<file path="src/rtl/tophat_pkg.sv">
// Shared sizing for the tophat prediction path: buffer defaults and the
// saturating accepted-push counter used by tophat_pred_buffer.
package tophat_pkg;

  localparam int unsigned DEPTH_DEF  = 4;
  localparam int unsigned DATA_W_DEF = 8;

  localparam int unsigned          TOTAL_W   = 8;
  localparam logic [TOTAL_W-1:0]   TOTAL_MAX = 8'hFF;

  function automatic logic [TOTAL_W-1:0] sat_inc(input logic [TOTAL_W-1:0] v);
    return (v == TOTAL_MAX) ? v : v + TOTAL_W'(1);
  endfunction

endpackage

</file>
<file path="src/rtl/tophat_pred_buffer.sv">
// Circular FIFO of {error, value} predictions from the tree core to the host.
// Latency 1: a push at edge N shows on head_* and count_o right after edge N.
// No backpressure: a push while full without a pop is dropped and sticks overflow_o.
module tophat_pred_buffer
  import tophat_pkg::*;
#(
  parameter int unsigned DEPTH  = DEPTH_DEF,
  parameter int unsigned DATA_W = DATA_W_DEF
) (
  input  logic                       clk,
  input  logic                       rst,
  input  logic                       clear_i,
  input  logic                       pred_valid_i,
  input  logic [DATA_W-1:0]          pred_value_i,
  input  logic                       error_i,
  input  logic                       pop_i,
  output logic                       head_valid_o,
  output logic [DATA_W-1:0]          head_value_o,
  output logic                       head_error_o,
  output logic [$clog2(DEPTH):0]     count_o,
  output logic                       full_o,
  output logic                       overflow_o,
  output logic [TOTAL_W-1:0]         total_o
);

  localparam int unsigned PTR_W = $clog2(DEPTH);
  localparam int unsigned CNT_W = PTR_W + 1;

  logic [DATA_W:0]      mem_q [DEPTH];
  logic [DATA_W:0]      mem_d [DEPTH];
  logic [PTR_W-1:0]     wr_ptr_q, wr_ptr_d;
  logic [PTR_W-1:0]     rd_ptr_q, rd_ptr_d;
  logic [CNT_W-1:0]     count_q, count_d;
  logic                 overflow_q, overflow_d;
  logic [TOTAL_W-1:0]   total_q, total_d;
  logic                 push_acc, pop_acc;

  always_comb begin
    pop_acc    = pop_i && (count_q != '0);
    // A pop on the same edge frees the slot, so a full buffer still takes the push.
    push_acc   = pred_valid_i && ((count_q < CNT_W'(DEPTH)) || pop_acc);
    mem_d      = mem_q;
    wr_ptr_d   = wr_ptr_q;
    rd_ptr_d   = rd_ptr_q;
    count_d    = count_q;
    overflow_d = overflow_q;
    total_d    = total_q;

    if (clear_i) begin
      wr_ptr_d   = '0;
      rd_ptr_d   = '0;
      count_d    = '0;
      overflow_d = 1'b0;
      total_d    = '0;
    end else begin
      if (push_acc) begin
        mem_d[wr_ptr_q] = {error_i, pred_value_i};
        wr_ptr_d        = wr_ptr_q + PTR_W'(1);
        total_d         = sat_inc(total_q);
      end
      if (pop_acc) begin
        rd_ptr_d = rd_ptr_q + PTR_W'(1);
      end
      case ({push_acc, pop_acc})
        2'b10:   count_d = count_q + CNT_W'(1);
        2'b01:   count_d = count_q - CNT_W'(1);
        default: count_d = count_q;
      endcase
      if (pred_valid_i && !push_acc) begin
        overflow_d = 1'b1;
      end
    end
  end

  always_ff @(posedge clk) begin
    if (rst) begin
      wr_ptr_q   <= '0;
      rd_ptr_q   <= '0;
      count_q    <= '0;
      overflow_q <= 1'b0;
      total_q    <= '0;
    end else begin
      wr_ptr_q   <= wr_ptr_d;
      rd_ptr_q   <= rd_ptr_d;
      count_q    <= count_d;
      overflow_q <= overflow_d;
      total_q    <= total_d;
    end
  end

  // Storage is never reset; head outputs are gated by occupancy instead.
  always_ff @(posedge clk) begin
    mem_q <= mem_d;
  end

  always_comb begin
    head_valid_o = (count_q != '0);
    head_value_o = head_valid_o ? mem_q[rd_ptr_q][DATA_W-1:0] : '0;
    head_error_o = head_valid_o ? mem_q[rd_ptr_q][DATA_W]     : 1'b0;
    count_o      = count_q;
    full_o       = (count_q == CNT_W'(DEPTH));
    overflow_o   = overflow_q;
    total_o      = total_q;
  end

endmodule
</file>
<file path="config.mk">
export PLATFORM = asap7
export DESIGN_NAME = tophat_pred_buffer
export DESIGN_NICKNAME = d
export VERILOG_FILES = /design/src/rtl/tophat_pkg.sv /design/src/rtl/tophat_pred_buffer.sv
export SDC_FILE = /design/constraint.sdc
export NUM_CORES = 1
export LEC_CHECK = 0
export BUFFER_PORTS_ARGS = -buffer_cell BUFx3_ASAP7_75t_R
export CORE_AREA = 1 1 9.8 10
export CORNER = TC
export CTS_BUF_LIST = BUFx8_ASAP7_75t_R
export DETAILED_ROUTE_END_ITERATION = 6
export DIE_AREA = 0 0 10.8 11
export PLACE_DENSITY = 0.68
export SETUP_SLACK_MARGIN = 40.0
export SLEW_MARGIN = 40
export SYNTH_ARGS = -nofsm -noshare
export SYNTH_HDL_FRONTEND = slang
export SYNTH_SLANG_ARGS = --single-unit
</file>
<file path="constraint.sdc">
# times in ps, capacitances in fF
create_clock -name clk -period 310 [get_ports clk]
set_clock_uncertainty 5 [all_clocks]
set_input_delay 15.5 -clock clk [delete_from_list [all_inputs] [get_ports clk]]
set_output_delay 15.5 -clock clk [all_outputs]
set_load 0.5 [all_outputs]
</file>
### Yosys cells after proc, flatten, opt, wreduce, memory -nomap -nowiden

Index checks and enable logic that the tools add are counted.

| operators by class | value |
|---|---|
| add/subtract/negate cells | 5 |
| order comparisons | 4 |
| equality and inequality tests | 4 |
| multiplexer cells | 9 |
| bitwise logic cells | 4 |
| reductions and logical operators | 11 |

Operator list:

| kind | count |
|---|---|
| $bwmux W36 | 1 |
| $mux W9 | 3 |
| $bmux W9 S2 | 1 |
| $demux W9 S2 | 1 |
| $add A8 B1 Y8 const B | 1 |
| $eq A8 B8 Y1 const B | 1 |
| $mux W8 | 1 |
| $ge A3 B3 Y1 const B | 2 |
| $not A2 Y3 | 2 |
| $pmux W3 S2 | 1 |
| $add A2 B1 Y2 const B | 2 |
| $logic_and A1 B1 Y1 | 4 |
| $reduce_and A2 Y1 | 2 |
| $add A3 B1 Y3 const B | 1 |
| $eq A3 B3 Y1 const B | 1 |
| $lt A3 B1 Y1 const B | 1 |
| $lt A3 B3 Y1 const B | 1 |
| $reduce_bool A3 Y1 | 1 |
| $sub A3 B1 Y3 const B | 1 |
| $eq A2 B1 Y1 const B | 1 |
| $eq A2 B2 Y1 const B | 1 |
| $not A1 Y1 | 2 |
| $reduce_bool A2 Y1 | 1 |
| $reduce_or A2 Y1 | 1 |
| 3 further kinds | 3 |

| word-level totals | value |
|---|---|
| flip-flop bits (word level) | 52 |
| input port bits | 14 |
| output and inout bits | 23 |
| logic and storage cells | 46 |

### Depth between registers and ports, before layout

Gate-level depths: netlist of run 1.

| logic depth | value |
|---|---|
| word-level depth | 6 |
| gate-level depth with buffers | 8 |
| gate-level depth less buffers | 4 |

### Worst setup path before layout of run 1

Ideal clock, no wire load.

| timing path | value |
|---|---|
| path type | register to register |
| start point | register count_q[2], in the netlist count_o[2] |
| end point | register mem_q[16] in the netlist's numbering |
| library setup time | 17.5 ps |
| arrival time | 223.3 ps |
| required time | 287.5 ps |
| setup slack | 64.2 ps |
| stages on the path, launching flop included | 8 |
| buffers on the path | 3 |
| clock period less this slack | 245.8 ps |
| cells stage by stage | DFFHQNx1 -> OAI21x1 -> BUFx6f -> OR4x1 -> BUFx6f -> BUFx12f -> NAND2x2 -> OA21x2 |

| on the way | value |
|---|---|
| word-level cells in the longest chain between the ends | 5 |
| elaborated cells on any way between the ends | 6 |
| classes of those cells | order compare (1); reduce/logical (5) |

Ends and longest elaborated chain:

| element | line | text |
|---|---|---|
| start, declared | tophat_pred_buffer.sv:33 | `logic [CNT_W-1:0] count_q, count_d;` |
| start signal, assigned | tophat_pred_buffer.sv:85 | `count_q <= count_d;` |
| parallel branches: the longest is 2 deep, another holds $lt A3 B3 Y1 | -- |  |
| $logic_or A1 B1 Y1 * | tophat_pred_buffer.sv:41 | `push_acc = pred_valid_i && ((count_q < CNT_W'(DEPTH)) \|\| pop_acc);` |
| $logic_and A1 B1 Y1 * | tophat_pred_buffer.sv:41 |  |
| $reduce_and A2 Y1 (no source line) * | -- |  |
| end signal, assigned | tophat_pred_buffer.sv:93 | `mem_q <= mem_d;` |
| end, declared | tophat_pred_buffer.sv:29 | `logic [DATA_W:0] mem_q [DEPTH];` |

Mark *: on every way between the ends.
A chain may end at the register's enable or synchronous reset.

### Worst setup path after layout of run 1

| timing path | value |
|---|---|
| start point | register rd_ptr_q[0] |
| end point | output head_value_o[2] |

| on the way | value |
|---|---|
| word-level cells in the longest chain between the ends | 5 |

Ends and longest elaborated chain:

| element | line | text |
|---|---|---|
| start, declared | tophat_pred_buffer.sv:32 | `logic [PTR_W-1:0] rd_ptr_q, rd_ptr_d;` |
| start signal, assigned | tophat_pred_buffer.sv:84 | `rd_ptr_q <= rd_ptr_d;` |
| $not A2 Y3 (implied by the code) | tophat_pred_buffer.sv:98 | `head_value_o = head_valid_o ? mem_q[rd_ptr_q][DATA_W-1:0] : '0;` |
| $bmux W9 S2 | tophat_pred_buffer.sv:98 |  |
| $mux W9 (2 in series) | -- |  |
| $mux W8 | tophat_pred_buffer.sv:98 |  |
| end, declared | tophat_pred_buffer.sv:18 | `output logic [DATA_W-1:0] head_value_o,` |

Every way passes these cells. The select of a mux whose other input is x is not followed.

==> results_dict.tcl, run 1 <==
set metrics [dict create \
    outcome "finished clean" \
    gp_congestion 0.520 \
    place_hpwl_um 414 \
    routed_wl_um 618 \
    cp.required_ps 290 \
    ff2ff_path_depth 5 \
    syn_nets 311 \
    die_h_um 11 \
    power_frac_clock 0.266 \
    dpl_worst_slack_ps 73.1 \
    cts_tree "built" \
    wl_m4_um 58 \
    clock_path_buffers 2 \
    finalSetupTns_ps 0 \
    clkTransAtPathRegs_ps 19 \
    die_x_um 10.8 \
    hold_path_depth 3 \
    syn_area_um2 37.8 \
    drt-initial-drc-count 58 \
    ant_nets 0 \
    crit_fanout 36 \
    r2r_setup_slack_ps 61 \
    firstDrtPassIters 3 \
    fin_ws_ps 44.6 \
    cts_sinks 52 \
    fin_total_pwr_w 0.000459 \
    hold_end "mem_q[29]" \
    vias_per_cell 6.24 \
    synth.distinct_cells 27 \
    min_path_type "input pin to register" \
    finalNetCount 357 \
    tightest_slew_ps 90.5 \
    reg2reg_to "mem_q[35]" \
    maxCapViolations 0 \
    num_io_pins 37 \
    port_buffers 36 \
    postSynthCellCount 297 \
    stdcell_count 409 \
    diodes 0 \
    synth.avg_cell_area_um2 0.127 \
    hold_viol_final 0 \
    pwr-share-comb 0.187 \
    worstPathArrival_ps 245 \
    core_um2 77.9 \
    netSwitchingFraction 0.249 \
    m2_length_um 254 \
    wl_m3_um 286 \
    yosys_warnings 1 \
    clk_latency_ps 49 \
    yosysSeqAreaShare 0.401 \
    final-setup-viol-count 0 \
    start_util 0.485 \
    cts_root_buffer "BUFx8" \
    drive_gt1_frac 0.417 \
    r2r-start "count_o[2]" \
    rsz0062_at_grt "no" \
    htreeDepth 2 \
    start_kind "register" \
    fin_crit_ps 265 \
    drc 0 \
    num_vias 2551 \
    area_delta_synth_final_pct 15.4 \
    min-delay-start "pred_value_i[2]" \
    multi_input_area_um2 18.7 \
    async_flop_share 0 \
    regArea_um2 15.2 \
    gr-total-overflow 0 \
    cts_buffers 5 \
    placedCellCount 387 \
    seqPwrFrac 0.547 \
    synth_seq_cells 52 \
    grt_pass1_vias 2433 \
    final-max-slew-violation-count 0 \
    power.switching_w 0.000114 \
    grt_max_degree 37 \
    ir_drop_mv 2.73 \
    path_class "register to output port" \
    row_count 33 \
    fill_cells 452 \
    power_density_nw_per_um2 10500 \
    maxSlewHeadroom 0.717 \
    timing.final.crit_share 0.856 \
    grt_pass1_wl_um 1020 \
    p_int_w 0.000344 \
    grt_use_total 0.0665 \
    synthFlopType "DFFHQNx1" \
    wl_per_cell_um 1.51 \
    die-area_um2 119 \
    fin_hold_ws_ps 1.23 \
    end_kind "output port" \
    max_clock_freq_mhz 3770 \
    leakagePower_nw 41.6 \
]
-- layer usage --
metal  up-vias  track usage  share of wire
M4          22       0.0263          0.094
M6           0            0              0
M5           0       0.0241          0.031
M2        1335        0.149           0.41
M3         116        0.127           0.46
M1        1078            -              -
M7           -            0              0
-- cells in the mapped netlist (7+ instances only) --
cell / number / area share
OA21x2: 41 / 0.11
BUFx6f: 7 / 0.027
BUFx2: 9 / 0.017
NOR2x1: 16 / 0.037
NAND2x1: 44 / 0.10
INVx1: 38 / 0.044
AO21x1: 13 / 0.030
OA211x2: 21 / 0.065
OR4x1: 9 / 0.024
DFFHQNx1: 52 / 0.40
AND3x1: 9 / 0.021
OR3x1: 10 / 0.023
-- critical path: stages, from the launching register on --
cell and delay, ps:
DFFHQNx1 59, BUFx10 36, NAND2x1 13, OA211x2 36, OA21x2 25, BUFx3 17
-- cell usage in the layout, fill, tap and decap left out --
master / netlist / routed
DFFHQNx1: 52 / 50
BUFx3: 2 / 46
NAND2x1: 44 / 44
OA21x2: 41 / 41
INVx1: 38 / 38
OA211x2: 21 / 21
NOR2x1: 16 / 16
AO21x1: 13 / 13
BUFx2: 9 / 12
OR3x1: 10 / 10
AND3x1: 9 / 9
OR4x1: 9 / 9
BUFx8: 0 / 5
AND2x2: 4 / 4
OR2x2: 3 / 3
AND4x1: 3 / 3
NAND2x2: 2 / 2
XNOR2x2: 2 / 2
AOI21x1: 2 / 2
AND5x1: 2 / 2
INVx3: 0 / 2
DFFHQNx2: 0 / 2
NAND3x2: 0 / 1
OAI21x1: 1 / 1
NOR3x1: 1 / 1
OA31x2: 1 / 1
AOI22x1: 1 / 1
AOI211x1: 1 / 1
BUFx10: 0 / 1
-- flip-flops by register name, indices dropped and copies added, names as in the netlist --
register	cells
overflow_o	1
mem_q	36
wr_ptr_q	2
count_o	3
total_o	8
rd_ptr_q	2
-- worst max-delay path by stage --
stage	from	to	slack, ps	cells past startpoint
after floorplan	count_o[2]	mem_q[16]	64	7
after global routing	rd_ptr_q[0]	head_value_o[1]	40	5
after detailed placement	count_o[2]	mem_q[9]	73	5
after CTS	count_o[1]	head_value_o[1]	43	4
final	rd_ptr_q[0]	head_value_o[2]	45	5
after global placement	count_o[2]	mem_q[18]	76	5
-- power by group through the flow --
stage | Sequential, W | Clock, W | Combinational [W]
3_3_place_gp | 0.000258 | 0 | 0.0000806
4_1_cts | 0.000251 | 0.000124 | 0.0000843
2_1_floorplan | 0.000256 | 0 | 0.0000710
6_report | 0.000251 | 0.000122 | 0.0000857
5_1_grt | 0.000252 | 0.000130 | 0.0000905
3_5_place_dp | 0.000258 | 0 | 0.0000812
-- through the flow --
stage                     utilization  instance area, um2
after CTS                       0.554                43.2
final                           0.559                43.6
after global placement          0.528                41.2
after global routing            0.559                43.6
after floorplan                     -                37.8
after detailed placement        0.528                41.2
-- kinds of logic after synthesis --
family	synth area share
AND/OR/NAND/NOR	0.254
XOR/XNOR	0.00849
flip-flops	0.401
buffers and inverters	0.107
AO/OA/AOI/OAI	0.229
-- what timing repair did --
action	in CTS	in global routing
setup buffers	0	3
hold buffers	11	1
hold endpoints to repair	39	1
gates cloned	0	0
gates resized for setup	6	3
setup endpoints to repair	9	9
-- final cells by class --
cell class	count	share of cell area
flip-flops and latches	52	0.348
well taps	66	0.0441
repair buffers	59	0.117
clock buffers	5	0.0201
clock inverters	2	0.00334
inverters	38	0.0381
multi-input cells	187	0.429
Power figures use the tool's default switching activity.
==> run 2: changes to the inputs <==
- BUFFER_PORTS_ARGS: -buffer_cell BUFx3_ASAP7_75t_R -> -buffer_cell BUFx2_ASAP7_75t_R
- RECOVER_POWER: not set -> 25
==> run 2 against run 1 <==
Net effect: sequential share of layout area rose by 0.52 points; final area shrank 1.6%; final cell count shrank 0.24%; clock power about the same; largest cell class unchanged; highest routed layer unchanged.
==> results_dict.tcl, run 2 (synthesis gave the netlist of run 1 again) <==
set metrics [dict create \
    core_um2 77.9 \
    crit_top_cell "BUFx2" \
    worstPathArrival_ps 254 \
    power_density_nw_per_um2 10600 \
    cts_tree "built" \
    drt-initial-drc-count 52 \
    timing.final.crit_share 0.884 \
    min_path_type "input pin to register" \
    r2r-start "count_o[2]" \
    cts_sinks 52 \
    grt_pass1_vias 2375 \
    outcome "finished clean" \
    finalNetCount 355 \
    num_io_pins 37 \
    postPlaceCellArea_um2 40.6 \
    max_clock_freq_mhz 3650 \
    diodes 0 \
    cts_root_buffer "BUFx8" \
    largest_reg_flops 36 \
    reg2reg_to "mem_q[35]" \
    path_cells "NAND3x2, BUFx2, OA21x2, BUFx2" \
    wl_per_cell_um 1.50 \
    area_delta_synth_final_pct 13.6 \
    final-max-slew-violation-count 0 \
    critical_path.slowest_cell "DFFHQNx1" \
    ant_nets 0 \
    cts_buffers 5 \
    die_h_um 11 \
    clk_latency_ps 49 \
    rsz0062_at_grt "no" \
    drc 0 \
    gr-total-overflow 0 \
    htreeDepth 2 \
    end_kind "output port" \
    port_buffers 36 \
    place_hpwl_um 414 \
    die_x_um 10.8 \
    tightest_slew_ps 89.6 \
    layout_commonest_cell "DFFHQNx1" \
    layout_common_cells "DFFHQNx1 (51), BUFx2 (48), NAND2x1 (44)" \
    leakagePower_nw 39.5 \
    slowest_delay_ps 77 \
    path_class "register to output port" \
    die-area_um2 119 \
    vias_per_cell 6.21 \
    ff2ff_path_depth 5 \
    finalSetupTns_ps 0 \
    gp_congestion 0.522 \
    firstDrtPassIters 2 \
    cp.required_ps 290 \
    start_kind "register" \
    fin_area_um2 42.9 \
    crit_fanout 11 \
    crit_start "count_o[1]" \
    routed_wl_um 613 \
    start_util 0.485 \
    maxCapViolations 0 \
    ir_drop_mv 2.86 \
    maxSlewHeadroom 0.720 \
    grt_pass1_wl_um 1030 \
    hold_viol_final 0 \
    row_count 33 \
    r2r_setup_slack_ps 61 \
    grt_use_total 0.0657 \
    clock_path_buffers 2 \
    num_vias 2534 \
    cp-endpoint "head_value_o[1]" \
    grt_max_degree 37 \
    top_register "mem_q" \
    clkTransAtPathRegs_ps 19 \
    final-setup-viol-count 0 \
    fin_crit_ps 274 \
    drive_gt1_frac 0.409 \
]
-- run 2: layer usage --
| layer | track usage | vias up | wire length [um] |
|---|---|---|---|
| M7 | 0 | - | 0 |
| M6 | 0 | 0 | 0 |
| M5 | 0.0168 | 0 | 14 |
| M4 | 0.0242 | 20 | 52 |
| M3 | 0.125 | 105 | 291 |
| M2 | 0.155 | 1334 | 255 |
| M1 | - | 1075 | - |
-- run 2: what timing repair did --
item / in CTS / in global routing
setup endpoints to repair: 9 / 9
hold buffers: 10 / 0
endpoints found under the hold margin: 38 / 0
setup buffers: 0 / 3
gates resized for setup: 6 / 3
-- run 2: power by group --
group / total [W] / switching (W) / internal, W
logic: 0.0000827 / 0.0000320 / 0.0000507
registers: 0.000251 / 0.0000180 / 0.000233
clock network: 0.000122 / 0.0000637 / 0.0000580
total: 0.000455 / 0.000114 / 0.000342
-- run 2: how the worst min path moves through the flow --
stage	startpoint	to	slack [ps]	cells past startpoint
global route	pred_value_i[0]	mem_q[27]	4	3
global placement	error_i	mem_q[35]	41	2
detailed placement	pred_value_i[3]	mem_q[30]	41	2
CTS	pop_i	rd_ptr_q[0]	4	3
finish	pred_value_i[2]	mem_q[29]	4	3
floorplan	pred_value_i[7]	mem_q[34]	19	1
-- run 2: area by class of cell --
class | instances | area (um2)
Clock buffer | 5 | 0.875
Clock inverter | 3 | 0.175
Fill cell | 469 | 35.0
Inverter | 38 | 1.66
Multi-Input combinational cell | 187 | 18.7
Sequential cell | 52 | 15.2
Tap cell | 66 | 1.92
Timing Repair Buffer | 57 | 4.40
-- run 2: per-stage QoR --
stage,total power [W],hold WS (ps),setup slack (ps),utilization,cells
after detailed placement,0.000337,41.2,71.2,0.522,387
after floorplan,0.000327,18.7,64.2,-,297
final,0.000455,4.36,35.8,0.551,408
after global routing,0.000469,3.98,26.6,0.551,408
after global placement,0.000337,41.1,74.9,0.522,387
after CTS,0.000457,3.90,44.3,0.547,405
-- run 2: worst max-delay path: cells and delay by family (launching register included) --
kind / cells / cell delay [ps]
DFF: 1 / 77
and+or+nand+nor: 1 / 37
buffers and inverters: 2 / 61
AOI/OAI and AO/OA: 1 / 29
